Note: the PDK is modified. The flow below ran on IHP SG13G2 with a modified .lib file, in which the cells' delays, pin capacitances and power were randomly rescaled. The results are therefore not those of the original IHP SG13G2. The other PDK files (.lef, .gds, wire RC) are unchanged.

File: src/rtl/load_store_unit_if.sv
// Bundle of the core-side request/response handshake and the word-wide
// DataMemory port of the load/store unit.
// master: the load/store unit. slave: the core plus DataMemory.
interface load_store_unit_if;
  // Core request
  logic        reqValid;
  logic        reqReady;
  logic        reqWrite;
  logic [1:0]  reqSize;
  logic        reqSigned;
  logic [31:0] reqAddress;
  logic [31:0] reqData;
  // Core response
  logic        respValid;
  logic        respReady;
  logic [31:0] respData;
  logic        respError;
  // DataMemory port
  logic [31:0] memAddress;
  logic        memWriteEnabled;
  logic [31:0] memWriteInput;
  logic [31:0] memReadResult;

  modport master (
    input  reqValid, reqWrite, reqSize, reqSigned, reqAddress, reqData,
    output reqReady,
    output respValid, respData, respError,
    input  respReady,
    output memAddress, memWriteEnabled, memWriteInput,
    input  memReadResult
  );

  modport slave (
    output reqValid, reqWrite, reqSize, reqSigned, reqAddress, reqData,
    input  reqReady,
    input  respValid, respData, respError,
    output respReady,
    input  memAddress, memWriteEnabled, memWriteInput,
    output memReadResult
  );
endinterface

File: src/rtl/load_store_unit.sv
// Load/store unit: takes byte/halfword/word requests from the core and runs
// them against a word-wide DataMemory port. Sub-word stores are performed as
// a read-modify-write of the containing word. Misaligned, illegal-size and
// out-of-range requests are answered with an error and never touch memory.
module load_store_unit #(
  parameter int unsigned MEM_WORDS    = 1024,
  parameter logic [31:0] BASE_ADDRESS = 32'h0000_0000
) (
  input  logic              clock,
  input  logic              reset,
  load_store_unit_if.master bus
);

  typedef enum logic [1:0] {IDLE, READ, WRITE, RESP} state_t;

  // Request captured at acceptance, plus its error classification.
  typedef struct packed {
    logic        write;
    logic [1:0]  size;
    logic        sign;
    logic [31:0] addr;
    logic [31:0] data;
    logic        err;
  } req_t;

  localparam logic [1:0]  SIZE_BYTE = 2'b00;
  localparam logic [1:0]  SIZE_HALF = 2'b01;
  localparam logic [1:0]  SIZE_WORD = 2'b10;
  localparam logic [33:0] SPAN      = 34'(MEM_WORDS) << 2;

  state_t      state_q, state_d;
  req_t        req_q, req_d;
  logic [31:0] rd_word_q, rd_word_d;

  logic [33:0] byte_off;
  logic        req_err;
  logic [31:0] merged_word;
  logic [31:0] load_data;
  logic [7:0]  byte_lane;
  logic [15:0] half_lane;

  // Classify the incoming request: alignment, size code and address window.
  // NOTE: every variable driven here gets a default first, so no path through
  // the block leaves it unassigned and no latch is inferred.
  always_comb begin
    req_err  = 1'b0;
    // Widened subtraction: a borrow into bit 33 means the address is below
    // BASE_ADDRESS, otherwise the offset is compared against the window size.
    byte_off = {2'b00, bus.reqAddress} - {2'b00, BASE_ADDRESS};
    case (bus.reqSize)
      SIZE_HALF: if (bus.reqAddress[0])          req_err = 1'b1;
      SIZE_WORD: if (bus.reqAddress[1:0] != 2'b00) req_err = 1'b1;
      SIZE_BYTE: ;
      default:   req_err = 1'b1;
    endcase
    if (byte_off[33] || (byte_off >= SPAN)) req_err = 1'b1;
  end

  // Store data: drop the right-aligned operand into its lane of the word read
  // back; a word store writes the operand as is.
  always_comb begin
    merged_word = rd_word_q;
    case (req_q.size)
      SIZE_BYTE: merged_word[{req_q.addr[1:0], 3'b000} +: 8]  = req_q.data[7:0];
      SIZE_HALF: merged_word[{req_q.addr[1], 4'b0000} +: 16]  = req_q.data[15:0];
      default:   merged_word = req_q.data;
    endcase
  end

  // Load data: pick the lane out of the read word and sign/zero-extend it.
  always_comb begin
    byte_lane = rd_word_q[{req_q.addr[1:0], 3'b000} +: 8];
    half_lane = rd_word_q[{req_q.addr[1], 4'b0000} +: 16];
    case (req_q.size)
      SIZE_BYTE: load_data = req_q.sign ? {{24{byte_lane[7]}}, byte_lane}
                                        : {24'h000000, byte_lane};
      SIZE_HALF: load_data = req_q.sign ? {{16{half_lane[15]}}, half_lane}
                                        : {16'h0000, half_lane};
      default:   load_data = rd_word_q;
    endcase
  end

  // Next-state logic: request capture, read capture and state sequencing.
  always_comb begin
    state_d   = state_q;
    req_d     = req_q;
    rd_word_d = rd_word_q;
    case (state_q)
      IDLE: begin
        if (bus.reqValid) begin
          req_d.write = bus.reqWrite;
          req_d.size  = bus.reqSize;
          req_d.sign  = bus.reqSigned;
          req_d.addr  = bus.reqAddress;
          req_d.data  = bus.reqData;
          req_d.err   = req_err;
          if (req_err)                                     state_d = RESP;
          else if (bus.reqWrite && bus.reqSize == SIZE_WORD) state_d = WRITE;
          else                                             state_d = READ;
        end
      end
      READ: begin
        rd_word_d = bus.memReadResult;
        state_d   = req_q.write ? WRITE : RESP;
      end
      WRITE:   state_d = RESP;
      RESP:    if (bus.respReady) state_d = IDLE;
      default: state_d = IDLE;
    endcase
  end

  // State and datapath registers; reset aborts any request in flight.
  // NOTE: sequential state is updated with non-blocking assignments so every
  // register samples the values from before the edge.
  always_ff @(posedge clock or posedge reset) begin
    if (reset) begin
      state_q   <= IDLE;
      req_q     <= '0;
      rd_word_q <= '0;
    end else begin
      state_q   <= state_d;
      req_q     <= req_d;
      rd_word_q <= rd_word_d;
    end
  end

  // Outputs decode directly from the state register, so the asynchronous
  // reset pulls the write strobe low without waiting for a clock edge.
  assign bus.reqReady        = (state_q == IDLE);
  assign bus.respValid       = (state_q == RESP);
  assign bus.respError       = (state_q == RESP) && req_q.err;
  assign bus.respData        = ((state_q == RESP) && !req_q.err && !req_q.write)
                               ? load_data : 32'h0000_0000;
  assign bus.memAddress      = ((state_q == READ) || (state_q == WRITE))
                               ? {req_q.addr[31:2], 2'b00} : 32'h0000_0000;
  assign bus.memWriteEnabled = (state_q == WRITE);
  assign bus.memWriteInput   = (state_q == WRITE) ? merged_word : 32'h0000_0000;

endmodule

File: src/flat_wrapper.sv
// flat-port wrapper written by rule: the top's interface ports become plain ports
module load_store_unit_flat 
#(
  parameter int unsigned MEM_WORDS    = 1024,
  parameter logic [31:0] BASE_ADDRESS = 32'h0000_0000
)
  (clock, reset, bus_reqValid, bus_reqWrite, bus_reqSize, bus_reqSigned, bus_reqAddress, bus_reqData, bus_reqReady, bus_respValid, bus_respData, bus_respError, bus_respReady, bus_memAddress, bus_memWriteEnabled, bus_memWriteInput, bus_memReadResult);
  load_store_unit_if bus_i ();
  input  logic clock;
  input  logic reset;
  input wire logic [$bits(bus_i.reqValid)-1:0] bus_reqValid;
  input wire logic [$bits(bus_i.reqWrite)-1:0] bus_reqWrite;
  input wire logic [$bits(bus_i.reqSize)-1:0] bus_reqSize;
  input wire logic [$bits(bus_i.reqSigned)-1:0] bus_reqSigned;
  input wire logic [$bits(bus_i.reqAddress)-1:0] bus_reqAddress;
  input wire logic [$bits(bus_i.reqData)-1:0] bus_reqData;
  output wire logic [$bits(bus_i.reqReady)-1:0] bus_reqReady;
  output wire logic [$bits(bus_i.respValid)-1:0] bus_respValid;
  output wire logic [$bits(bus_i.respData)-1:0] bus_respData;
  output wire logic [$bits(bus_i.respError)-1:0] bus_respError;
  input wire logic [$bits(bus_i.respReady)-1:0] bus_respReady;
  output wire logic [$bits(bus_i.memAddress)-1:0] bus_memAddress;
  output wire logic [$bits(bus_i.memWriteEnabled)-1:0] bus_memWriteEnabled;
  output wire logic [$bits(bus_i.memWriteInput)-1:0] bus_memWriteInput;
  input wire logic [$bits(bus_i.memReadResult)-1:0] bus_memReadResult;
  assign bus_i.reqValid = bus_reqValid;
  assign bus_i.reqWrite = bus_reqWrite;
  assign bus_i.reqSize = bus_reqSize;
  assign bus_i.reqSigned = bus_reqSigned;
  assign bus_i.reqAddress = bus_reqAddress;
  assign bus_i.reqData = bus_reqData;
  assign bus_reqReady = bus_i.reqReady;
  assign bus_respValid = bus_i.respValid;
  assign bus_respData = bus_i.respData;
  assign bus_respError = bus_i.respError;
  assign bus_i.respReady = bus_respReady;
  assign bus_memAddress = bus_i.memAddress;
  assign bus_memWriteEnabled = bus_i.memWriteEnabled;
  assign bus_memWriteInput = bus_i.memWriteInput;
  assign bus_i.memReadResult = bus_memReadResult;
  load_store_unit #(.MEM_WORDS(MEM_WORDS), .BASE_ADDRESS(BASE_ADDRESS)) u_core (.clock(clock), .reset(reset), .bus(bus_i));
endmodule
File: config.mk
export PLATFORM = ihp-sg13g2
export DESIGN_NAME = load_store_unit_flat
export DESIGN_NICKNAME = d
export VERILOG_FILES = /design/src/rtl/load_store_unit_if.sv /design/src/rtl/load_store_unit.sv /design/src/flat_wrapper.sv
export SDC_FILE = /design/constraint.sdc
export NUM_CORES = 1
export LEC_CHECK = 0
export ABC_AREA = 1
export BUFFER_PORTS_ARGS = -buffer_cell sg13g2_buf_2
export CELL_PAD_IN_SITES_DETAIL_PLACEMENT = 1
export CELL_PAD_IN_SITES_GLOBAL_PLACEMENT = 1
export CORE_ASPECT_RATIO = 0.5
export CORE_MARGIN = 30
export CORE_UTILIZATION = 39
export CTS_CLUSTER_DIAMETER = 40
export DETAILED_ROUTE_END_ITERATION = 12
export LIB_FILES = /design/modified/sg13g2_stdcell_typ_1p20V_25C.lib
export PLACE_DENSITY_LB_ADDON = 0.1
export SLEW_MARGIN = 20
export SYNTH_ARGS = -nofsm -noshare
export SYNTH_HDL_FRONTEND = slang
export SYNTH_SLANG_ARGS = --single-unit
File: constraint.sdc
create_clock -name clock -period 5.5 [get_ports clock]
set_input_delay 0.275 -clock clock [delete_from_list [all_inputs] [get_ports clock]]
set_output_delay 0.275 -clock clock [all_outputs]
set_load 0.05 [all_outputs]
File: ihp-sg13g2_excerpts/config.mk
# From ihp-sg13g2/config.mk (excerpt)
# The design's config.mk overrides what is set with ?=.
export DONT_USE_CELLS += \
sg13g2_lgcp_1 \
sg13g2_sighold \
sg13g2_slgcp_1 \
sg13g2_dfrbp_2
export MIN_ROUTING_LAYER    ?= Metal2
export MAX_ROUTING_LAYER    ?= Metal5
File: ihp-sg13g2_excerpts/tech.lef
# From ihp-sg13g2/lef/sg13g2_tech.lef (excerpt)
LAYER Metal1
  TYPE ROUTING ;
  DIRECTION HORIZONTAL ;
  PITCH 0.42 ;
  WIDTH 0.16 ;
END Metal1
LAYER Metal2
  TYPE ROUTING ;
  DIRECTION VERTICAL ;
  PITCH 0.48 ;
  WIDTH 0.20 ;
END Metal2
LAYER Metal3
  TYPE ROUTING ;
  DIRECTION HORIZONTAL ;
  PITCH 0.42 ;
  WIDTH 0.20 ;
END Metal3
LAYER Metal4
  TYPE ROUTING ;
  DIRECTION VERTICAL ;
  PITCH 0.48 ;
  WIDTH 0.20 ;
END Metal4
LAYER Metal5
  TYPE ROUTING ;
  DIRECTION HORIZONTAL ;
  PITCH 0.42 ;
  WIDTH 0.20 ;
END Metal5
# From ihp-sg13g2/lef/sg13g2_stdcell.lef (excerpt)
SITE CoreSite
  CLASS CORE ;
  SIZE 0.48 BY 3.78 ;
END CoreSite
File: ihp-sg13g2_excerpts/setRC.tcl
# From ihp-sg13g2/setRC.tcl (excerpt)
# Resistance in kohm and capacitance in pF, per um of wire. Final timing uses extracted values instead.
set_layer_rc -layer Metal2 -resistance 2.53519E-03 -capacitance 1.69121E-04
set_layer_rc -layer Metal3 -resistance 1.54329E-03 -capacitance 1.82832E-04
set_layer_rc -layer Metal4 -resistance 6.31424E-04 -capacitance 1.66454E-04
set_layer_rc -layer Metal5 -resistance 6.84051E-04 -capacitance 8.57431E-05
set_wire_rc -signal -resistance 2.07259E-03 -capacitance 1.73072E-04
set_wire_rc -clock -resistance 2.48603E-03 -capacitance 1.44812E-04
File: ihp-sg13g2_excerpts/modified/cells.lib
/* Modified .lib (not the original IHP SG13G2 values) */
/* Excerpt of the modified library that the flow read. It holds, for a selection of cell families,
   the type with the most instances after synthesis of run 1. It also covers part of the worst setup
   path after layout of run 1. Delay tables are given for some arcs of that path, cut to the rows
   and columns near its slews and loads. Of an arc's conditions, only those that set its delay on
   the path are kept. Further tables are examples, with their first few index points only.
   Everything else is left out. */
/* /design/modified/sg13g2_stdcell_typ_1p20V_25C.lib (modified) */
library (sg13g2_stdcell_typ_1p20V_25C) {
  delay_model : table_lookup;
  capacitive_load_unit (1,pf);
  leakage_power_unit : "1pW";
  time_unit : "1ns";
  voltage_unit : "1V";
  nom_voltage : 1.2;
  power_lut_template (POWER_7x7ds1) {
    variable_1 : input_transition_time;
    variable_2 : total_output_net_capacitance;
  }
  lu_table_template (TIMING_DELAY_7x7ds1) {
    variable_1 : input_net_transition;
    variable_2 : total_output_net_capacitance;
  }
  power_lut_template (passive_POWER_7x1ds1) {
    variable_1 : input_transition_time;
  }
  cell (sg13g2_a21oi_1) {
    area : 9.072;
    cell_leakage_power : 90.4368;
    pin (Y) {
      direction : "output";
      function : "!((A1*A2)+B1)";
      timing () {
        related_pin : "A1";
        timing_sense : negative_unate;
        timing_type : combinational;
        cell_rise (TIMING_DELAY_7x7ds1) {
          index_1 ("0.0966, 0.174, 0.3294");
          index_2 ("0.001, 0.0234");
          values ( \
            "0.0915362, 0.266064", \
            "0.109288, 0.30045", \
            "0.131344, 0.36109" \
          );
        }
      }
      internal_power () {
        related_pin : "B1";
        rise_power (POWER_7x7ds1) {
          index_1 ("0.0186, 0.0966, 0.174");
          index_2 ("0.001, 0.0234");
          values ( \
            "0.00156539, 0.00187772", \
            "0.0015239, 0.00170401", \
            "0.0016314, 0.00165057" \
          );
        }
      }
    }
    pin (A1) {
      direction : "input";
      capacitance : 0.00346601;
      rise_capacitance : 0.00343381;
      fall_capacitance : 0.00349821;
    }
    pin (A2) {
      direction : "input";
      capacitance : 0.00350691;
      rise_capacitance : 0.00356019;
      fall_capacitance : 0.00345363;
    }
    pin (B1) {
      direction : "input";
      capacitance : 0.00331003;
      rise_capacitance : 0.00339112;
      fall_capacitance : 0.00322896;
    }
  }
  cell (sg13g2_a21oi_2) {
    area : 14.5152;
    pin (Y) {
      direction : "output";
      function : "!((A1*A2)+B1)";
      timing () {
        related_pin : "A1";
        timing_sense : negative_unate;
        timing_type : combinational;
        cell_fall (TIMING_DELAY_7x7ds1) {
          index_1 ("0.174, 0.3294");
          index_2 ("0.001, 0.0468, 0.078");
          values ( \
            "0.101638, 0.267736, 0.353895", \
            "0.130974, 0.341292, 0.441689" \
          );
        }
      }
    }
    pin (A1) {
      direction : "input";
      capacitance : 0.006685;
      rise_capacitance : 0.00662183;
      fall_capacitance : 0.00674815;
    }
    pin (A2) {
      direction : "input";
      capacitance : 0.00699232;
      rise_capacitance : 0.00709706;
      fall_capacitance : 0.00688758;
    }
    pin (B1) {
      direction : "input";
      capacitance : 0.00648613;
      rise_capacitance : 0.0066489;
      fall_capacitance : 0.00632334;
    }
  }
  cell (sg13g2_buf_1) {
    area : 7.2576;
    cell_leakage_power : 102.595;
    pin (X) {
      direction : "output";
      function : "A";
      timing () {
        related_pin : "A";
        timing_sense : positive_unate;
        timing_type : combinational;
        cell_rise (TIMING_DELAY_7x7ds1) {
          index_1 ("0.0966, 0.174, 0.3294, 0.6408, 1.263");
          index_2 ("0.001, 0.0234, 0.039, 0.0648, 0.108");
          values ( \
            "0.156821, 0.282041, 0.364534, 0.500264, 0.727695", \
            "0.196159, 0.322772, 0.405108, 0.541067, 0.768194", \
            "0.251196, 0.383111, 0.465292, 0.600636, 0.827497", \
            "0.325186, 0.470625, 0.552101, 0.687274, 0.913291", \
            "0.424798, 0.595675, 0.677004, 0.811097, 1.03742" \
          );
        }
      }
    }
    pin (A) {
      direction : "input";
      capacitance : 0.00244446;
      rise_capacitance : 0.00247615;
      fall_capacitance : 0.00241277;
    }
  }
  cell (sg13g2_dfrbpq_1) {
    area : 48.9888;
    cell_leakage_power : 765.774;
    pin (Q) {
      direction : "output";
      function : "IQ";
      timing () {
        related_pin : "CLK";
        timing_sense : non_unate;
        timing_type : rising_edge;
        cell_rise (TIMING_DELAY_7x7ds1) {
          index_1 ("0.0186, 0.0966");
          index_2 ("0.0234, 0.039");
          values ( \
            "0.245927, 0.294008", \
            "0.288269, 0.336479" \
          );
        }
      }
    }
    pin (CLK) {
      direction : "input";
      capacitance : 0.00296356;
      rise_capacitance : 0.0031772;
      fall_capacitance : 0.0027143;
      internal_power () {
        rise_power (passive_POWER_7x1ds1) {
          index_1 ("0.0186, 0.0966");
          values ( \
            "0.00883744, 0.0085284" \
          );
        }
      }
    }
    pin (D) {
      direction : "input";
      capacitance : 0.00151899;
      rise_capacitance : 0.0015082;
      fall_capacitance : 0.0015298;
    }
    pin (RESET_B) {
      direction : "input";
      capacitance : 0.00544273;
      rise_capacitance : 0.00545335;
      fall_capacitance : 0.00543387;
    }
    ff (IQ,IQN) {
      clear : "RESET_B'";
      clocked_on : "CLK";
      next_state : "D";
    }
  }
  cell (sg13g2_inv_1) {
    area : 5.4432;
    cell_leakage_power : 71.8236;
    pin (Y) {
      direction : "output";
      function : "!(A)";
      timing () {
        related_pin : "A";
        timing_sense : negative_unate;
        timing_type : combinational;
        cell_rise (TIMING_DELAY_7x7ds1) {
          index_1 ("0.0186, 0.0966");
          index_2 ("0.001, 0.0234, 0.039");
          values ( \
            "0.0250889, 0.103574, 0.156327", \
            "0.0485967, 0.155402, 0.210257" \
          );
        }
      }
    }
    pin (A) {
      direction : "input";
      capacitance : 0.00309685;
      rise_capacitance : 0.00315274;
      fall_capacitance : 0.00304097;
    }
  }
  cell (sg13g2_mux2_1) {
    area : 18.144;
    cell_leakage_power : 364.582;
    pin (X) {
      direction : "output";
      function : "(!S*A0)+(S*A1)";
      timing () {
        related_pin : "A0";
        timing_sense : positive_unate;
        timing_type : combinational;
        cell_rise (TIMING_DELAY_7x7ds1) {
          index_1 ("0.0186, 0.0966, 0.174");
          index_2 ("0.001, 0.0234");
          values ( \
            "0.0948702, 0.179673", \
            "0.137516, 0.222718", \
            "0.166536, 0.252811" \
          );
        }
      }
      internal_power () {
        related_pin : "S";
        rise_power (POWER_7x7ds1) {
          index_1 ("0.0186, 0.0966");
          index_2 ("0.001, 0.0234");
          values ( \
            "0.00608144, 0.00633644", \
            "0.00602024, 0.00626231" \
          );
        }
      }
    }
    pin (A0) {
      direction : "input";
      capacitance : 0.00344788;
      rise_capacitance : 0.00350053;
      fall_capacitance : 0.00339522;
    }
    pin (A1) {
      direction : "input";
      capacitance : 0.00357692;
      rise_capacitance : 0.00362936;
      fall_capacitance : 0.00352448;
    }
    pin (S) {
      direction : "input";
      capacitance : 0.00626238;
      rise_capacitance : 0.00631977;
      fall_capacitance : 0.006205;
    }
  }
  cell (sg13g2_nand2_1) {
    area : 7.2576;
    cell_leakage_power : 137.305;
    pin (Y) {
      direction : "output";
      function : "!(A*B)";
    }
    pin (A) {
      direction : "input";
      capacitance : 0.00346312;
      rise_capacitance : 0.00351317;
      fall_capacitance : 0.00341306;
    }
    pin (B) {
      direction : "input";
      capacitance : 0.00357374;
      rise_capacitance : 0.00371524;
      fall_capacitance : 0.00343224;
    }
  }
  cell (sg13g2_nand3_1) {
    area : 9.072;
    pin (Y) {
      direction : "output";
      function : "!(A*B*C)";
      timing () {
        related_pin : "C";
        timing_sense : negative_unate;
        timing_type : combinational;
        cell_fall (TIMING_DELAY_7x7ds1) {
          index_1 ("0.174, 0.3294");
          index_2 ("0.001, 0.0234");
          values ( \
            "0.153829, 0.385282", \
            "0.189803, 0.454961" \
          );
        }
      }
    }
    pin (A) {
      direction : "input";
      capacitance : 0.00345572;
      rise_capacitance : 0.00349889;
      fall_capacitance : 0.00341256;
    }
    pin (B) {
      direction : "input";
      capacitance : 0.00361139;
      rise_capacitance : 0.00373789;
      fall_capacitance : 0.00348488;
    }
    pin (C) {
      direction : "input";
      capacitance : 0.003575;
      rise_capacitance : 0.0037203;
      fall_capacitance : 0.00342971;
    }
  }
  cell (sg13g2_nor2_1) {
    area : 7.2576;
    cell_leakage_power : 81.265;
    pin (Y) {
      direction : "output";
      function : "!(A+B)";
    }
    pin (A) {
      direction : "input";
      capacitance : 0.00392248;
      rise_capacitance : 0.00388571;
      fall_capacitance : 0.00395924;
    }
    pin (B) {
      direction : "input";
      capacitance : 0.00376559;
      rise_capacitance : 0.00386067;
      fall_capacitance : 0.00367049;
    }
  }
  cell (sg13g2_nor2_2) {
    area : 10.8864;
    pin (Y) {
      direction : "output";
      function : "!(A+B)";
      timing () {
        related_pin : "B";
        timing_sense : negative_unate;
        timing_type : combinational;
        cell_rise (TIMING_DELAY_7x7ds1) {
          index_1 ("0.0966, 0.174");
          index_2 ("0.001, 0.0234");
          values ( \
            "0.078409, 0.202528", \
            "0.0944619, 0.245652" \
          );
        }
      }
    }
    pin (A) {
      direction : "input";
      capacitance : 0.00748628;
      rise_capacitance : 0.0074273;
      fall_capacitance : 0.00754526;
    }
    pin (B) {
      direction : "input";
      capacitance : 0.00722957;
      rise_capacitance : 0.00741894;
      fall_capacitance : 0.00704019;
    }
  }
  cell (sg13g2_o21ai_1) {
    area : 9.072;
    cell_leakage_power : 181.095;
    pin (Y) {
      direction : "output";
      function : "!((A1+A2)*B1)";
      timing () {
        related_pin : "B1";
        timing_sense : negative_unate;
        timing_type : combinational;
        when : "(!A1 * A2)";
        cell_rise (TIMING_DELAY_7x7ds1) {
          index_1 ("0.0966, 0.174");
          index_2 ("0.001, 0.0234, 0.039");
          values ( \
            "0.0914854, 0.269478, 0.367246", \
            "0.114398, 0.335713, 0.441489" \
          );
        }
      }
    }
    pin (A1) {
      direction : "input";
      capacitance : 0.00320297;
      rise_capacitance : 0.00329097;
      fall_capacitance : 0.00311497;
    }
    pin (A2) {
      direction : "input";
      capacitance : 0.00317357;
      rise_capacitance : 0.00335116;
      fall_capacitance : 0.00299598;
    }
    pin (B1) {
      direction : "input";
      capacitance : 0.00304915;
      rise_capacitance : 0.00313464;
      fall_capacitance : 0.00296366;
    }
  }
  cell (sg13g2_or2_1) {
    area : 9.072;
    cell_leakage_power : 133.278;
    pin (X) {
      direction : "output";
      function : "(A+B)";
      timing () {
        related_pin : "A";
        timing_sense : positive_unate;
        timing_type : combinational;
        cell_rise (TIMING_DELAY_7x7ds1) {
          index_1 ("0.0186, 0.0966");
          index_2 ("0.001, 0.0234");
          values ( \
            "0.0648217, 0.140692", \
            "0.10756, 0.184032" \
          );
        }
      }
    }
    pin (A) {
      direction : "input";
      capacitance : 0.00239469;
      rise_capacitance : 0.00238552;
      fall_capacitance : 0.00240384;
    }
    pin (B) {
      direction : "input";
      capacitance : 0.00222821;
      rise_capacitance : 0.00227849;
      fall_capacitance : 0.00217791;
    }
  }
  cell (sg13g2_tielo) {
    area : 7.2576;
    cell_leakage_power : 65.9467;
    pin (L_LO) {
      direction : "output";
      function : "0";
    }
  }
}
The following results are with the modified .lib, not the original.
# --- Word-level counts from Yosys, hierarchy flattened ---
# Index checks and enable logic that the tools add are counted.
# Widths: inputs -> output; s select.
totals:
  out_inout_bits: 100
  ff_bits: 103
  inputBits: 104
  word_cells: 57
op_classes:
  shift: 6
  order_cmp: 1
  eq_ne: 8
  n_mux: 19
  reduce_logical: 13
  add_sub_neg: 2
op_table:
  columns: ["op", "n"]
  rows:
  - ["$mux 32", 5]
  - ["$pmux 32 s2", 2]
  - ["$bwmux 32", 2]
  - ["$ge 32x13->1 const B", 1]
  - ["$shift 16x7->32 const A", 1]
  - ["$shift 8x7->32 const A", 1]
  - ["$shiftx 16x7->32", 1]
  - ["$shiftx 32x6->16", 1]
  - ["$shiftx 32x6->8", 1]
  - ["$shiftx 8x7->32", 1]
  - ["$neg 5->7", 2]
  - ["$mux 2", 4]
  - ["$pmux 2 s4", 1]
  - ["$eq 2x1->1 const B", 3]
  - ["$eq 2x2->1 const B", 3]
  - ["$logic_not 2->1", 3]
  - ["$logic_and 1x1->1", 4]
  - ["$mux 1", 4]
  - ["$reduce_and 2->1", 2]
  - ["$pmux 1 s3", 1]
  - ["$logic_not 1->1", 2]
  - ["$ne 2x1->1 const B", 1]
  - ["$ne 2x2->1 const B", 1]
  - ["$reduce_bool 2->1", 1]
  - ["$logic_or 1x1->1", 1]

# --- Longest topological paths before layout ---
# Gate-level depths: netlist of run 1.
depth:
  depth_word: 7
  depth_mapped: 9
  mapped_depth_nobuf: 9

# --- Worst setup path before layout of run 1 ---
# Ideal clock, no wire load.
synth_timing:
  path_kind: "register -> output"
  start: "register u_core.req_q[34] in the netlist's numbering"
  end: "output port bus_memWriteInput[3]"
  setup_slack_ns: 3.203
  path_stages_with_launch: 9
  n_path_buf: 3
  arrival_time_ns: 2.022
  t_required_ns: 5.225
  path_cell_list: "dfrbpq_1 > buf_8 > nor3_2 > nor2_2 > o21ai_1 > buf_4 > buf_8 > o21ai_1 > a21oi_1"
synth_between:
  elab_chain_len: 5
synth_lines:
  columns: ["item", "line", "rtl"]
  rows:
  - ["from (decl)", "load_store_unit.sv:32", "req_t req_q, req_d;"]
  - ["from (signal assigned)", "load_store_unit.sv:122", "req_q <= req_d;"]
  - ["$neg 5->7, on equally long branches", "load_store_unit.sv:65, load_store_unit.sv:64", null]
  - ["$shiftx 16x7->32 (tied with other cells)", "load_store_unit.sv:65", "SIZE_HALF: merged_word[{req_q.addr[1], 4'b0000} +: 16] = req_q.data[15:0];"]
  - ["$bwmux 32, on equally long branches", "load_store_unit.sv:65, load_store_unit.sv:64", null]
  - ["$pmux 32 s2 (*)", "load_store_unit.sv:63", "case (req_q.size)"]
  - ["$mux 32 (*)", "load_store_unit.sv:137", "assign bus.memWriteInput = (state_q == WRITE) ? merged_word : 32'h0000_0000;"]
  - ["to (decl)", "flat_wrapper.sv:24", "output wire logic [$bits(bus_i.memWriteInput)-1:0] bus_memWriteInput;"]
# Mark *: on every way between the ends. The rest lies on a longest branch, timed or not.

# --- Worst setup path in the final report of run 1 ---
layout_timing:
  start: "register u_core.req_q[34] in the netlist's numbering"
  end: "output port bus_respData[18]"
layout_between:
  elab_chain_len: 4
layout_lines:
  columns: ["item", "line", "rtl"]
  rows:
  - ["$shiftx 32x6->16 or $shiftx 32x6->8 (tied branches)", "load_store_unit.sv:73, load_store_unit.sv:72", null]
  - ["$mux 32, on equally long branches", "load_store_unit.sv:77, load_store_unit.sv:75", null]
  - ["$pmux 32 s2 (*)", "load_store_unit.sv:74", "case (req_q.size)"]
  - ["$mux 32 (*)", "load_store_unit.sv:133", "? load_data : 32'h0000_0000;"]
  - ["to (decl)", "flat_wrapper.sv:19", "output wire logic [$bits(bus_i.respData)-1:0] bus_respData;"]
# Marked as above.

# --- Use of the excerpt's cells after synthesis of run 1 ---
synth_cell_usage:
  columns: ["lib_cell", "n", "area_um2"]
  rows:
  - ["a21oi_1", 110, 997.9]
  - ["dfrbpq_1", 103, 5045.8]
  - ["nor2_1", 95, 689.5]
  - ["nand2_1", 93, 675.0]
  - ["inv_1", 74, 402.8]
  - ["mux2_1", 48, 870.9]
  - ["o21ai_1", 41, 372.0]
  - ["buf_1", 27, 196.0]
  - ["nand3_1", 15, 136.1]
  - ["or2_1", 4, 36.3]
  - ["nor2_2", 3, 32.7]
  - ["a21oi_2", 1, 14.5]
  - ["tielo", 1, 7.3]
  - ["other types (12)", 80, 903.9]
  - ["all cells", 695, 10380.6]

# --- Cell delays on the worst setup path of the routed design of run 1 ---
# Loads are pin plus wire capacitance. Wire resistance can move a delay away from a plain table lookup.
layout_launch:
  path_kind: "register -> output"
  launch_clk_at_ns: 0.6396
layout_path_arcs:
  columns: ["lib_cell", "pins", "edge_in_out", "wire_delay_in_ns", "input_slew_ns", "load_cap_pF", "arc_delay_ns", "t_out_ns"]
  rows:
  - ["dfrbpq_1", "CLK to Q", "rise to rise", 0.0000, 0.0740, 0.0343, 0.3092, 0.9488]
  - ["buf_1", "A to X", "rise to rise", 0.0008, 0.1603, 0.0423, 0.4151, 1.3647]
  - ["buf_1", "A to X", "rise to rise", 0.0002, 0.3354, 0.0387, 0.4648, 1.8296]
  - ["nand3_1", "C to Y", "rise to fall", 0.0006, 0.3095, 0.0045, 0.2260, 2.0562]
  - ["o21ai_1", "B1 to Y", "fall to rise", 0.0000, 0.1322, 0.0046, 0.1341, 2.1903]
  - ["nor2_1", "A to Y", "rise to fall", 0.0000, 0.2105, 0.0082, 0.1575, 2.3478]
  - ["nor2_2", "B to Y", "fall to rise", 0.0001, 0.1043, 0.0222, 0.2000, 2.5479]
  - ["a21oi_2", "A1 to Y", "rise to fall", 0.0003, 0.1896, 0.0124, 0.1468, 2.6950]
  - ["buf_1", "A to X", "fall to fall", 0.0002, 0.1007, 0.0372, 0.3287, 3.0239]
  - ["buf_1", "A to X", "fall to fall", 0.0006, 0.2279, 0.0369, 0.3864, 3.4109]
  - ["a21oi_1", "A1 to Y", "fall to rise", 0.0002, 0.2285, 0.0051, 0.1548, 3.5659]
  - ["buf_2", "A to X", "rise to rise", 0.0000, 0.1225, 0.0556, 0.3502, 3.9162]
layout_path_end:
  arrival_time_ns: 3.9174
  t_required_ns: 5.2250
  setup_slack_ns: 1.3076

The following results are with the modified .lib, not the original.
==> impl_summary.md, run 1 <==
CTS
The post-cts gate resize count is 0. The H-tree was split into 4 levels. The clock tree from TritonCTS is done. The clock tree root driver cell is buf_8. The later pin in the worst-skew pair is clocked with a latency of between 0.6 and 0.7 ns. The clock transition at the registers of the reported paths is ~0.07 ns. The largest buffer count on any clock path is 2. The clock drives a little over 100 sinks.

The number of buffers created by CTS is 17.

Logic synthesis
The summed instance area of the synthesized netlist is 0.0104 mm². The part of the Yosys area used for sequential elements is between 40% and 50%. Summing the areas of all compound-gate instances in the mapped netlist gives 17.7% of the synthesized area. Averaged over all synthesized cells, the footprint is 14.9 µm². The flip-flop and latch count after synthesis is 103.

The count of mapped cells out of synthesis is 695. The mux share of post-synthesis cell area is 8.39%. The count of synthesis-stage warnings from yosys is 1. The number of unique standard cell types used by synthesis is 25. After Yosys synthesis, XOR and XNOR cells account for 0% of the synthesized area.

After synthesis, the largest family of logic cells by area is compound AO/OA/AOI/OAI gates. The simple-gate share of the synthesized area is 16.6%.

Floorplan
For this configuration, the core starts out at a cell density of 39.7%. The die covers 0.0510 mm². The die height is 175 µm.

The design received a total of 0 well taps at floorplan. The die width is 291 µm. The number of standard-cell rows in the floorplan is 30. In this run the standard cell core region covers 0.0261 mm².

The number of placed I/O pins is 204.

Timing
For the pin with the worst max-slew slack, the measured transition is 0.757 ns. The fraction of the cycle the final worst path needs is 76.2%. The maximum clock frequency is ~0.24 GHz. Hold is met by approximately 0.10 ns. Setup violations remaining at the end of the flow were counted as 0. After routing, the total negative slack on setup checks comes to 0 ns. The final critical-path required period is around 4.2 ns.

Setup repair after global routing left no endpoint under its margin. The final number of max-transition violations is 0. The tightest slew margin relative to the limit is between 60% and 70%. The final setup skew is 0.00537 ns. The final number of hold-violating endpoints is 0. The max-fanout violation count is 1.

Critical path
The required time of the worst setup path is 5.22 ns. STA classifies the critical path startpoint as a flop. Of all nets on the critical path, the largest fanout is 8. The endpoint of the worst register-to-register path is u_core.req_q[24]$_DFFE_PP0P_. The cell depth of the worst flop-to-flop path is 6. STA classifies the critical path endpoint as an output pin. The slack of the worst reg-to-reg path is 2.73 ns. In this design, the critical path's most frequently occurring cell is buf_1. In this run the critical register-to-register path is launched from u_core.state_q[1]$_DFFE_PP0P_. The signal on the critical path passes through buf_1 > buf_1 > nand3_1 > o21ai_1 > nor2_1 > nor2_2 > a21oi_2 > buf_1 > buf_1 > a21oi_1 > buf_2. By startpoint and endpoint, the worst setup path is classified as flop to output pin. Among all stages on the critical path, the largest delay is contributed by buf_1. Data arrives at the worst endpoint at approximately 3.9 ns. The delay of the slowest cell on the worst path is 0.46 ns.

GRT
The Metal3 global-route usage is 12.5%. The layer with the highest usage is Metal2. The first global-routing pass estimated 49800 µm of wire. Entering global routing, the biggest net connects 17 pins.

The Metal2 global-route usage is 23.1%. The number of global-route vias before repair is 6478. The global routing usage on Metal4 is 0.160%. After global routing the overflow that remains totals 0. Global routing used 8.62% of the available tracks. The initial antenna violation count is 0.

Outcome
The run finished, with violations left. The final reports fail on max-fanout violations.

Power
The maximum vdd ir drop is 0.0107 V. The power per standard cell area is 259 mW/mm². Summed over all cells, the static leakage comes to roughly 820 nW.

Placement
The quantity of I/O buffers inserted on ports is 201. The HPWL reported at the end of detailed placement is 26600 µm. After detailed placement, the total cell area comes to 0.0123 mm². At the end of routability-driven placement, the weighted congestion stood at 0.541.

Final layout
Summing all non-filler instances in the final layout gives an area of ~0.015 mm². The layout overhead on the synthesized area is 41.9%. The final-stage net count is around 1100. The utilization after layout is 56.4%. The library cells used most frequently in the layout, excluding fill and tap cells, are 202 x buf_2, 110 x a21oi_1, 103 x dfrbpq_1, 101 x dlygate4sd3_1, 95 x nor2_1. The number of antenna diodes in the final layout is 0. Of the cells placed in the final design, the portion with a size suffix greater than 1 is between 20% and 30%. The number of filler instances in the final layout is 1804. The library cell used most frequently in the layout, excluding fill and tap cells, is buf_2.

Drt
Dividing the detail-routed via count by the number of cells gives 5.73. For this block, the routed nets add up to 33800 µm of wire. The number of nets still failing antenna checks after routing is 0. Summing over every cut layer, the via total after detailed routing is 6015. The number of violations reported at the end of detailed-routing iteration 0 is 267.

After detailed routing, the number of remaining DRC violations is 0. Dividing the detail-routed wire length by the instance count gives between 30 and 40 µm. The pre-antenna-repair detailed-routing pass consisted of 5 iterations.

Worst hold path
The class of the tightest hold or removal check is input pin to asynchronous set/reset pin.

Run
Across the run, the number of max-cap violations was 0.
## Yosys cell counts
cell,n,area share [%]
dfrbpq_1,103,49
nor2b_1,2,0.17
inv_2,1,0.070
mux2_1,48,8.4
or2_1,4,0.35
a21oi_1,110,9.6
nand2_1,93,6.5
nand3_1,15,1.3
buf_8,4,0.91
inv_1,74,3.9
nor3_1,2,0.17
nand2b_1,6,0.52
buf_4,3,0.42
a22oi_1,38,4.0
tielo,1,0.070
nor2_2,3,0.31
buf_2,15,1.3
nand2_2,3,0.31
inv_4,1,0.10
nor2_1,95,6.6
a21oi_2,1,0.14
buf_1,27,1.9
nor3_2,2,0.31
o21ai_1,41,3.6
a221oi_1,3,0.42
## critical path, delay by kind of cell, from the launching register on
kind | cells | cell delay (ns)
AOI/OAI and AO/OA | 3 | 0.43
buffers and inverters | 5 | 1.95
DFF | 1 | 0.31
and+or+nand+nor | 3 | 0.59
## through the flow
stage,total power [mW],instances,setup slack [ns]
6_report,3.81,1049,1.31
3_5_place_dp,3.11,922,2.06
5_1_grt,4.05,1049,1.04
3_3_place_gp,3.08,922,2.24
2_1_floorplan,2.55,696,2.65
4_1_cts,3.83,1049,1.34
## how the worst max path moves through the flow
stage / start / to / slack, ns / cells after the start
global placement: u_core.req_q[34]$_DFFE_PP0P_ / bus_respData[22] / 2.24 / 11
global route: u_core.req_q[34]$_DFFE_PP0P_ / bus_respData[21] / 1.04 / 11
detailed placement: u_core.req_q[34]$_DFFE_PP0P_ / bus_respData[21] / 2.06 / 11
floorplan: reset / u_core.rd_word_q[0]$_DFFE_PP0P_ / 2.65 / 1
finish: u_core.req_q[34]$_DFFE_PP0P_ / bus_respData[18] / 1.31 / 11
CTS: u_core.req_q[34]$_DFFE_PP0P_ / bus_respData[21] / 1.34 / 11
## per-layer routing
metal   vias to the layer above  share of wire [%]  wire [µm]
Metal2                     2824                 58      19700
Metal3                      112                 39      13300
Metal5                        -                  0          0
Metal4                        0                2.3        762
Metal1                     3079                  -          -
## power by group
group | internal [mW] | switching [mW]
combinational | 0.466 | 1.27
clock | 0.433 | 0.241
sequential | 1.18 | 0.231
total | 2.08 | 1.74
## final cells by class
cell class | count | area [µm²] | area share (%)
flip-flops and latches | 103 | 5050 | 34.3
multi-input cells | 466 | 4440 | 30.1
repair buffers | 376 | 4010 | 27.2
clock buffers | 17 | 749 | 5.09
inverters | 76 | 421 | 2.86
clock inverters | 9 | 49.0 | 0.333
tie cells | 2 | 14.5 | 0.0985
## cell families (layout without fill, tap and decap cells)
| logic type | count (synthesis) | in the layout |
|---|---|---|
| AOI/OAI and AO/OA | 193 | 193 |
| DFF | 103 | 103 |
| muxes | 48 | 48 |
| buffers and inverters | 125 | 478 |
| and+or+nand+nor | 225 | 225 |
| other | 1 | 2 |
## state kept, by name, indices dropped and copies added (netlist names)
signal            count
u_core.rd_word_q     32
u_core.req_q         69
u_core.state_q        2
## what timing repair did
| action | 4_1_cts | 5_1_grt |
|---|---|---|
| hold buffers | 101 | 0 |
| setup buffers | 0 | 0 |
| hold endpoints to repair | 102 | 0 |
(Power assumes the default switching activity.)
==> run 2, diff against run 1 <==
Clock period 5.5 ns to 4.05 ns, I/O delays scaled along.
The following results are with the modified .lib, not the original.
==> impl_summary.md, run 2 (synthesis gave the netlist of run 1 again) <==
Outcome
Status: finished with violations (unchanged). Violated checks: max-fanout violations (unchanged).

CTS
The clock tree from TritonCTS is done (unchanged). The clock tree root driver cell is buf_8 (unchanged). The post-cts gate resize count is 0 (unchanged). The largest buffer count on any clock path is 2 (unchanged).

The hold buffer count at CTS is 102 (was 101). The number of buffers created by CTS is 17 (unchanged). The post-CTS repair timing setup buffer count is 0 (unchanged). The level count of the clock H-tree was 4 (unchanged).

The clock sink count is 103 (unchanged). The insertion delay of the later-clocked pin in the worst-skew pair is 0.65 ns (was 0.64 ns). The clock transition at the registers of the reported paths is 0.07 ns (about the same).

Final layout
The register with the highest flop count is u_core.req_q (unchanged). The number of inserted diodes was 0 (unchanged). The final-stage net count is 1151 (was 1146).

The leading cell type in the layout, fill and taps excluded is buf_2 (unchanged). The number of flip-flops under the largest register name came to 69 (unchanged). Most used cells in the layout excluding fill and tap cells: 202 x buf_2, 110 x a21oi_1, 103 x dfrbpq_1, 102 x dlygate4sd3_1, 95 x nor2_1 (was 202 x buf_2, 110 x a21oi_1, 103 x dfrbpq_1, 101 x dlygate4sd3_1, 95 x nor2_1). The layout overhead on the synthesized area is 42.3% (was 41.9%).

The share of post-route cells with drive strength above 1 is 21.8% (was 21.9%). Largest regs: u_core.req_q (69), u_core.rd_word_q (32), u_core.state_q (2) (unchanged).

Drt
The vias per cell came to 5.65 (was 5.73). The routed length per instance is 32.5 µm (was 32.2 µm). The number of DRC violations after detailed routing is 0 (unchanged). The first-pass iteration count of the detailed router was 4 (was 5). The number of nets still failing antenna checks after routing is 0 (unchanged). The number of violations reported at the end of detailed-routing iteration 0 is 288 (was 267). The aggregate routed wire length is 34300 µm (was 33800 µm). The via total after detailed routing is 5960 (was 6015).

Critical path
The type of origin of the critical path is a flop (unchanged). The highest net fanout along the worst path is 8 (unchanged). The required time of the worst setup path is 3.85 ns (was 5.22 ns).

The kind of cell adding the most delay to the critical path is buffers and inverters (unchanged). The type of destination of the critical path is an output pin (unchanged). The arrival time at the worst endpoint is 3.46 ns (was 3.92 ns). The sum of buffers and inverters on the critical path is 5 (unchanged).

The cell depth of the worst flop-to-flop path is 6 (unchanged). The highest-delay cell along the critical path is buf_1 (unchanged). Chain of cells forming the critical path: buf_1 > buf_1 > buf_1 > buf_1 > nand2_1 > a21oi_1 > buf_2 (was buf_1 > buf_1 > nand3_1 > o21ai_1 > nor2_1 > nor2_2 > a21oi_2 > buf_1 > buf_1 > a21oi_1 > buf_2). The logic depth of the worst setup path including buffers was 7 (was 11). The delay of the slowest cell on the worst path was 0.46 ns (about the same).

The library cell appearing most often on the critical path is buf_1 (unchanged). The kind of critical path is flop to output pin (unchanged).

Floorplan
The die width is 291 µm (unchanged). The placeable core region is 0.0261 mm² (unchanged). The number of placed I/O pins is 204 (unchanged). The initial cell density of the core is 39.7% (unchanged). The number of well-tap cells placed was 0 (unchanged). The area of the die is 0.0510 mm² (unchanged).

The die height is 175 µm (unchanged). The number of standard-cell rows in the floorplan came to 30 (unchanged).

Run
The count of max-cap constraint violations is 0 (unchanged).

Timing
The final number of hold-violating endpoints is 0 (unchanged). Setup repair after global routing missed its margin: false (unchanged). Static timing analysis puts the maximum clock frequency at 0.273 GHz.

The transition time at the pin with the least slew margin came to 0.790 ns (was 0.757 ns). The max-fanout violation count is 1 (unchanged). The final setup skew is 0.00626 ns (was 0.00537 ns). The final count of negative-setup-slack endpoints is 0 (unchanged). The tightest slew margin relative to the limit came to 68.5% (was 69.8%). The accumulated negative setup slack is 0 ns (unchanged). The worst path needs 3.66 ns of the cycle, external delays included. The final number of max-transition violations is 0 (unchanged). Dividing the final minimum period by the clock period gives 90.4%.

GRT
The maximum number of pins on one net before global-route repair was 17 (unchanged). The global-route wire length before repair is 49900 µm (was 49800 µm). The number of global-route vias before repair came to 6367 (was 6478). The total global routing track utilization is 8.71% (was 8.62%). The residual overflow from global routing is 0 (unchanged). The initial antenna violation count came to 0 (unchanged).

Worst hold path
The class of the tightest hold or removal check was input pin to flop (was input pin to asynchronous set/reset pin). Counting instances, the worst hold path has a depth of 3.

Power
The power per standard cell area came to 352 mW/mm² (was 259 mW/mm²). The standby leakage power was 820 nW (was 824 nW). The post-route total power is 5.19 mW (was 3.81 mW). The maximum vdd ir drop is 0.0107 V (about the same).

Placement
The HPWL reported at the end of detailed placement is 27000 µm (was 26600 µm). The quantity of I/O buffers inserted on ports was 201 (unchanged). The placer congestion estimate came to 0.536 (was 0.541).
run 2: changes by cell type in the layout (fill, tap and decap cells not counted):
cell / previous run / this run
dlygate4sd3_1: 101 / 102
buf_1: 73 / 77
run 2: cell type report:
| class | instances | area [µm²] |
|---|---|---|
| multi-input combinational | 466 | 4440 |
| tie | 2 | 14.5 |
| timing repair buffer | 381 | 4060 |
| fill | 1792 | 11400 |
| sequential | 103 | 5050 |
| clock inverter | 9 | 49.0 |
| clock buffer | 17 | 749 |
| inverter | 76 | 421 |
run 2: worst paths after layout:
check,from,to,slack [ns]
max in group asynchronous,reset,u_core.req_q[59]$_DFFE_PP0P_,1.92
min in group asynchronous,reset,u_core.req_q[28]$_DFFE_PP0P_,0.72
worst max register to register,u_core.state_q[0]$_DFFE_PP0P_,u_core.rd_word_q[29]$_DFFE_PP0P_,1.54
worst min-delay path,bus_reqValid,u_core.req_q[0]$_DFFE_PP0P_,0.01
worst min register to register,u_core.req_q[56]$_DFFE_PP0P_,u_core.req_q[56]$_DFFE_PP0P_,0.37
worst max-delay path,u_core.req_q[67]$_DFFE_PP0P_,bus_respData[21],0.39
run 2: power by group:
| group | internal (mW) | total, mW | switching [mW] |
|---|---|---|---|
| Sequential | 1.60 | 1.92 | 0.318 |
| Clock | 0.590 | 0.920 | 0.329 |
| Combinational | 0.635 | 2.36 | 1.72 |
run 2: layer usage:
layer,GRT usage (%),wire length (µm)
Metal5,0,0
Metal4,0,569
Metal3,12.3,13200
Metal2,23.8,20500
run 2: worst register-to-register path: cells and delay by family (launching register included):
kind / cells / stage delay, ns
buffers and inverters: 3 / 1.23
AO/OA/AOI/OAI: 1 / 0.15
AND/OR/NAND/NOR: 2 / 0.70
flip-flops: 1 / 0.26
run 2: stage by stage:
stage | instances | area, µm² | utilization, % | setup slack (ns) | hold slack (ns)
floorplan | 696 | 10400 | - | 1.27 | 0.327
global placement | 926 | 12300 | 47.1 | 1.28 | 0.341
detailed placement | 926 | 12300 | 47.1 | 1.14 | 0.348
CTS | 1054 | 14800 | 56.5 | 0.403 | 0.00364
global route | 1054 | 14800 | 56.5 | 0.122 | 0.0161
finish | 1054 | 14800 | 56.5 | 0.390 | 0.0150
==> run 3, diff against run 2 <==
Settings changed: BUFFER_PORTS_ARGS -buffer_cell sg13g2_buf_2 to not set, DONT_BUFFER_PORTS set to 1, SLEW_MARGIN 20 to 25.
The following results are with the modified .lib, not the original.
==> impl_summary.md, run 3 (synthesis gave the netlist of run 1 again) <==
Outcome
Status: finished with violations (unchanged). Violated checks: max-fanout violations (unchanged).

Floorplan
The number of standard-cell rows in the floorplan is 30 (unchanged). The die height came to 175 µm (unchanged). The number of placed I/O pins is 204 (unchanged).

The die width is 291 µm (unchanged). The placeable core region came to 0.0261 mm² (unchanged). The number of well-tap cells placed is 0 (unchanged).

The area of the die is 0.0510 mm² (unchanged). The initial cell density of the core is 39.7% (unchanged).

CTS
The number of buffers created by CTS came to 17 (unchanged). The clock tree root driver cell is buf_8 (unchanged). The post-CTS repair timing setup buffer count is 0 (unchanged).

The largest buffer count on any clock path came to 2 (unchanged). The insertion delay of the later-clocked pin in the worst-skew pair was 0.64 ns (was 0.65 ns). The clock tree from TritonCTS is done (unchanged).

The clock sink count came to 103 (unchanged). The clock transition at the registers of the reported paths is 0.07 ns (about the same). The level count of the clock H-tree is 4 (unchanged).

Timing
The accumulated negative setup slack is 0 ns (unchanged). The maximum clock frequency is 0.273 GHz (about the same). The post-route worst hold slack is 0.104 ns (was 0.0150 ns). The tightest slew margin relative to the limit is 69.5% (was 68.5%). The final number of max-transition violations is 0 (unchanged). The final number of hold-violating endpoints is 0 (unchanged). The final critical-path required period is 3.66 ns (about the same). Setup repair after global routing missed its margin: false (unchanged). The fraction of the cycle the final worst path needs is 90.3% (was 90.4%). The transition time at the pin with the least slew margin is 0.765 ns (was 0.790 ns).

The final setup slack of the worst path is 0.392 ns (was 0.390 ns). The final setup skew is 0.00671 ns (was 0.00626 ns). The max-fanout violation count was 1 (unchanged). The final count of negative-setup-slack endpoints is 0 (unchanged).

Critical path
The arrival time at the worst endpoint is 3.46 ns (about the same). The kind of critical path is flop to output pin (unchanged). Chain of cells forming the critical path: buf_1 > buf_2 > nand3_1 > o21ai_1 > nor2_1 > nor2_2 > a21oi_2 > buf_1 > a21oi_1 > buf_8 (was buf_1 > buf_1 > buf_1 > buf_1 > nand2_1 > a21oi_1 > buf_2). The delay of the slowest cell on the worst path is 0.41 ns (was 0.46 ns). The library cell appearing most often on the critical path is buf_1 (unchanged). The type of origin of the critical path is a flop (unchanged). The type of destination of the critical path is an output pin (unchanged).

The required time of the worst setup path is 3.85 ns (about the same). The highest-delay cell along the critical path is buf_1 (unchanged). The highest net fanout along the worst path is 8 (unchanged).

Final layout
The number of filler instances in the final layout is 1744 (was 1792). The share of post-route cells with drive strength above 1 is 10.9% (was 21.8%). The layout overhead on the synthesized area was 38.2% (was 42.3%). The final-stage net count is 1035 (was 1151).

The number of inserted diodes is 0 (unchanged). Largest regs: u_core.req_q (69), u_core.rd_word_q (32), u_core.state_q (2) (unchanged). The register with the highest flop count is u_core.req_q (unchanged).

The number of flip-flops under the largest register name came to 69 (unchanged). Most used cells in the layout excluding fill and tap cells: 110 x a21oi_1, 104 x dlygate4sd3_1, 103 x dfrbpq_1, 95 x nor2_1, 93 x nand2_1 (was 202 x buf_2, 110 x a21oi_1, 103 x dfrbpq_1, 102 x dlygate4sd3_1, 95 x nor2_1). The leading cell type in the layout, fill and taps excluded was a21oi_1 (was buf_2). The count of non-filler cells in the finished layout is 938 (was 1054).

Power
The sequential share of power is 36.3% (was 36.9%). The post-route total power was 5.26 mW (was 5.19 mW). The maximum vdd ir drop is 0.00493 V (was 0.0107 V). The power dissipated by switching net loads came to 2.36 mW (was 2.37 mW). The power per standard cell area was 367 mW/mm² (was 352 mW/mm²). The power share of the combinational group is 46.3% (was 45.4%). The part of the total power dissipated in the clock network came to 17.4% (was 17.7%). The standby leakage power is 879 nW (was 820 nW). The net switching share of the total power is 44.8% (was 45.6%). The internal power of the cells is 2.91 mW (was 2.82 mW).

GRT
The total global routing track utilization is 8.43% (was 8.71%). The Metal3 global-route usage is 12.2% (was 12.3%). The initial antenna violation count is 0 (unchanged). The maximum number of pins on one net before global-route repair is 17 (unchanged). The layer with the highest usage is Metal2 (unchanged).

The Metal2 global-route usage is 22.5% (was 23.8%). The number of global-route vias before repair came to 6023 (was 6367). The global routing usage on Metal4 came to 0.135% (was 0%).

The residual overflow from global routing was 0 (unchanged). The global-route wire length before repair is 48200 µm (was 49900 µm).

Drt
The number of DRC violations after detailed routing is 0 (unchanged). The number of nets still failing antenna checks after routing is 0 (unchanged). The Metal3 layer wire length in the routed design is 13100 µm (was 13200 µm). The first-pass iteration count of the detailed router is 5 (was 4). The length of routed wiring on Metal2 is 19200 µm (was 20500 µm). The number of violations reported at the end of detailed-routing iteration 0 is 263 (was 288). The vias per cell is 5.98 (was 5.65). The aggregate routed wire length is 33000 µm (was 34300 µm). The via total after detailed routing is 5612 (was 5960). The routed length per instance is 35.2 µm (was 32.5 µm). The Metal4 wire length is 663 µm (was 569 µm).

Placement
The placed cell count is 808 (was 926). The placer congestion estimate is 0.537 (was 0.536). The pre-CTS setup slack is 1.01 ns (was 1.14 ns). The HPWL reported at the end of detailed placement is 26500 µm (was 27000 µm). The quantity of I/O buffers inserted on ports is 0 (was 201).

Run
The count of max-cap constraint violations is 0 (unchanged).

Worst hold path
The class of the tightest hold or removal check is input pin to flop (unchanged).
-- run 3: power groups by stage --
stage | clock network [mW] | logic (mW) | registers (mW)
5_1_grt | 0.966 | 2.66 | 1.96
3_5_place_dp | 0 | 2.37 | 1.94
3_3_place_gp | 0 | 2.34 | 1.93
4_1_cts | 0.934 | 2.45 | 1.92
2_1_floorplan | 0 | 1.67 | 1.79
6_report | 0.916 | 2.44 | 1.91
-- run 3: through the flow --
| stage | instance area (µm²) | utilization (%) |
|---|---|---|
| final | 14300 | 54.9 |
| after global routing | 14300 | 54.9 |
| after CTS | 14300 | 54.9 |
| after detailed placement | 11800 | 45.3 |
| after global placement | 11800 | 45.3 |
| after floorplan | 10400 | - |
-- run 3: layout make-up --
cell class	count	area [µm²]	share of cell area, %
clock buffer	17	749	5.22
timing repair buffer	265	3630	25.3
multi-input combinational	466	4440	30.9
sequential	103	5050	35.2
inverter	76	421	2.93
clock inverter	9	49.0	0.342
tie	2	14.5	0.101
-- run 3: worst paths after layout --
kind                       slack [ns]  cells past startpoint                          endpoint                     startpoint
max                              0.39                     10                  bus_respData[18]   u_core.req_q[34]$_DFFE_PP0P_
min                              0.10                      3      u_core.req_q[56]$_DFFE_PP0P_                   bus_reqValid
max reg2reg                      1.48                      8     u_core.state_q[0]$_DFFE_PP0P_  u_core.state_q[1]$_DFFE_PP0P_
min reg2reg                      0.36                      2      u_core.req_q[44]$_DFFE_PP0P_   u_core.req_q[44]$_DFFE_PP0P_
max in group asynchronous        1.94                      5  u_core.rd_word_q[22]$_DFFE_PP0P_                          reset
min in group asynchronous        0.53                      2      u_core.req_q[25]$_DFFE_PP0P_                          reset
-- run 3: what timing repair did --
action,4_1_cts,5_1_grt
gates resized for setup,0,1
hold buffers,104,0
setup endpoints to repair,0,4
endpoints found under the hold margin,103,0
-- run 3: routing by layer --
layer   part of all wire (%)  vias to the layer above
Metal1                     -                     2860
Metal2                    58                     2669
Metal3                    40                       83
Metal4                   2.0                        0
Metal5                     0                        -
-- run 3: critical path, delay by kind of cell (launching register included) --
kind | cells | cell delay (ns)
buffers and inverters | 4 | 1.40
AND/OR/NAND/NOR | 3 | 0.53
AO/OA/AOI/OAI | 3 | 0.56
flip-flops | 1 | 0.31
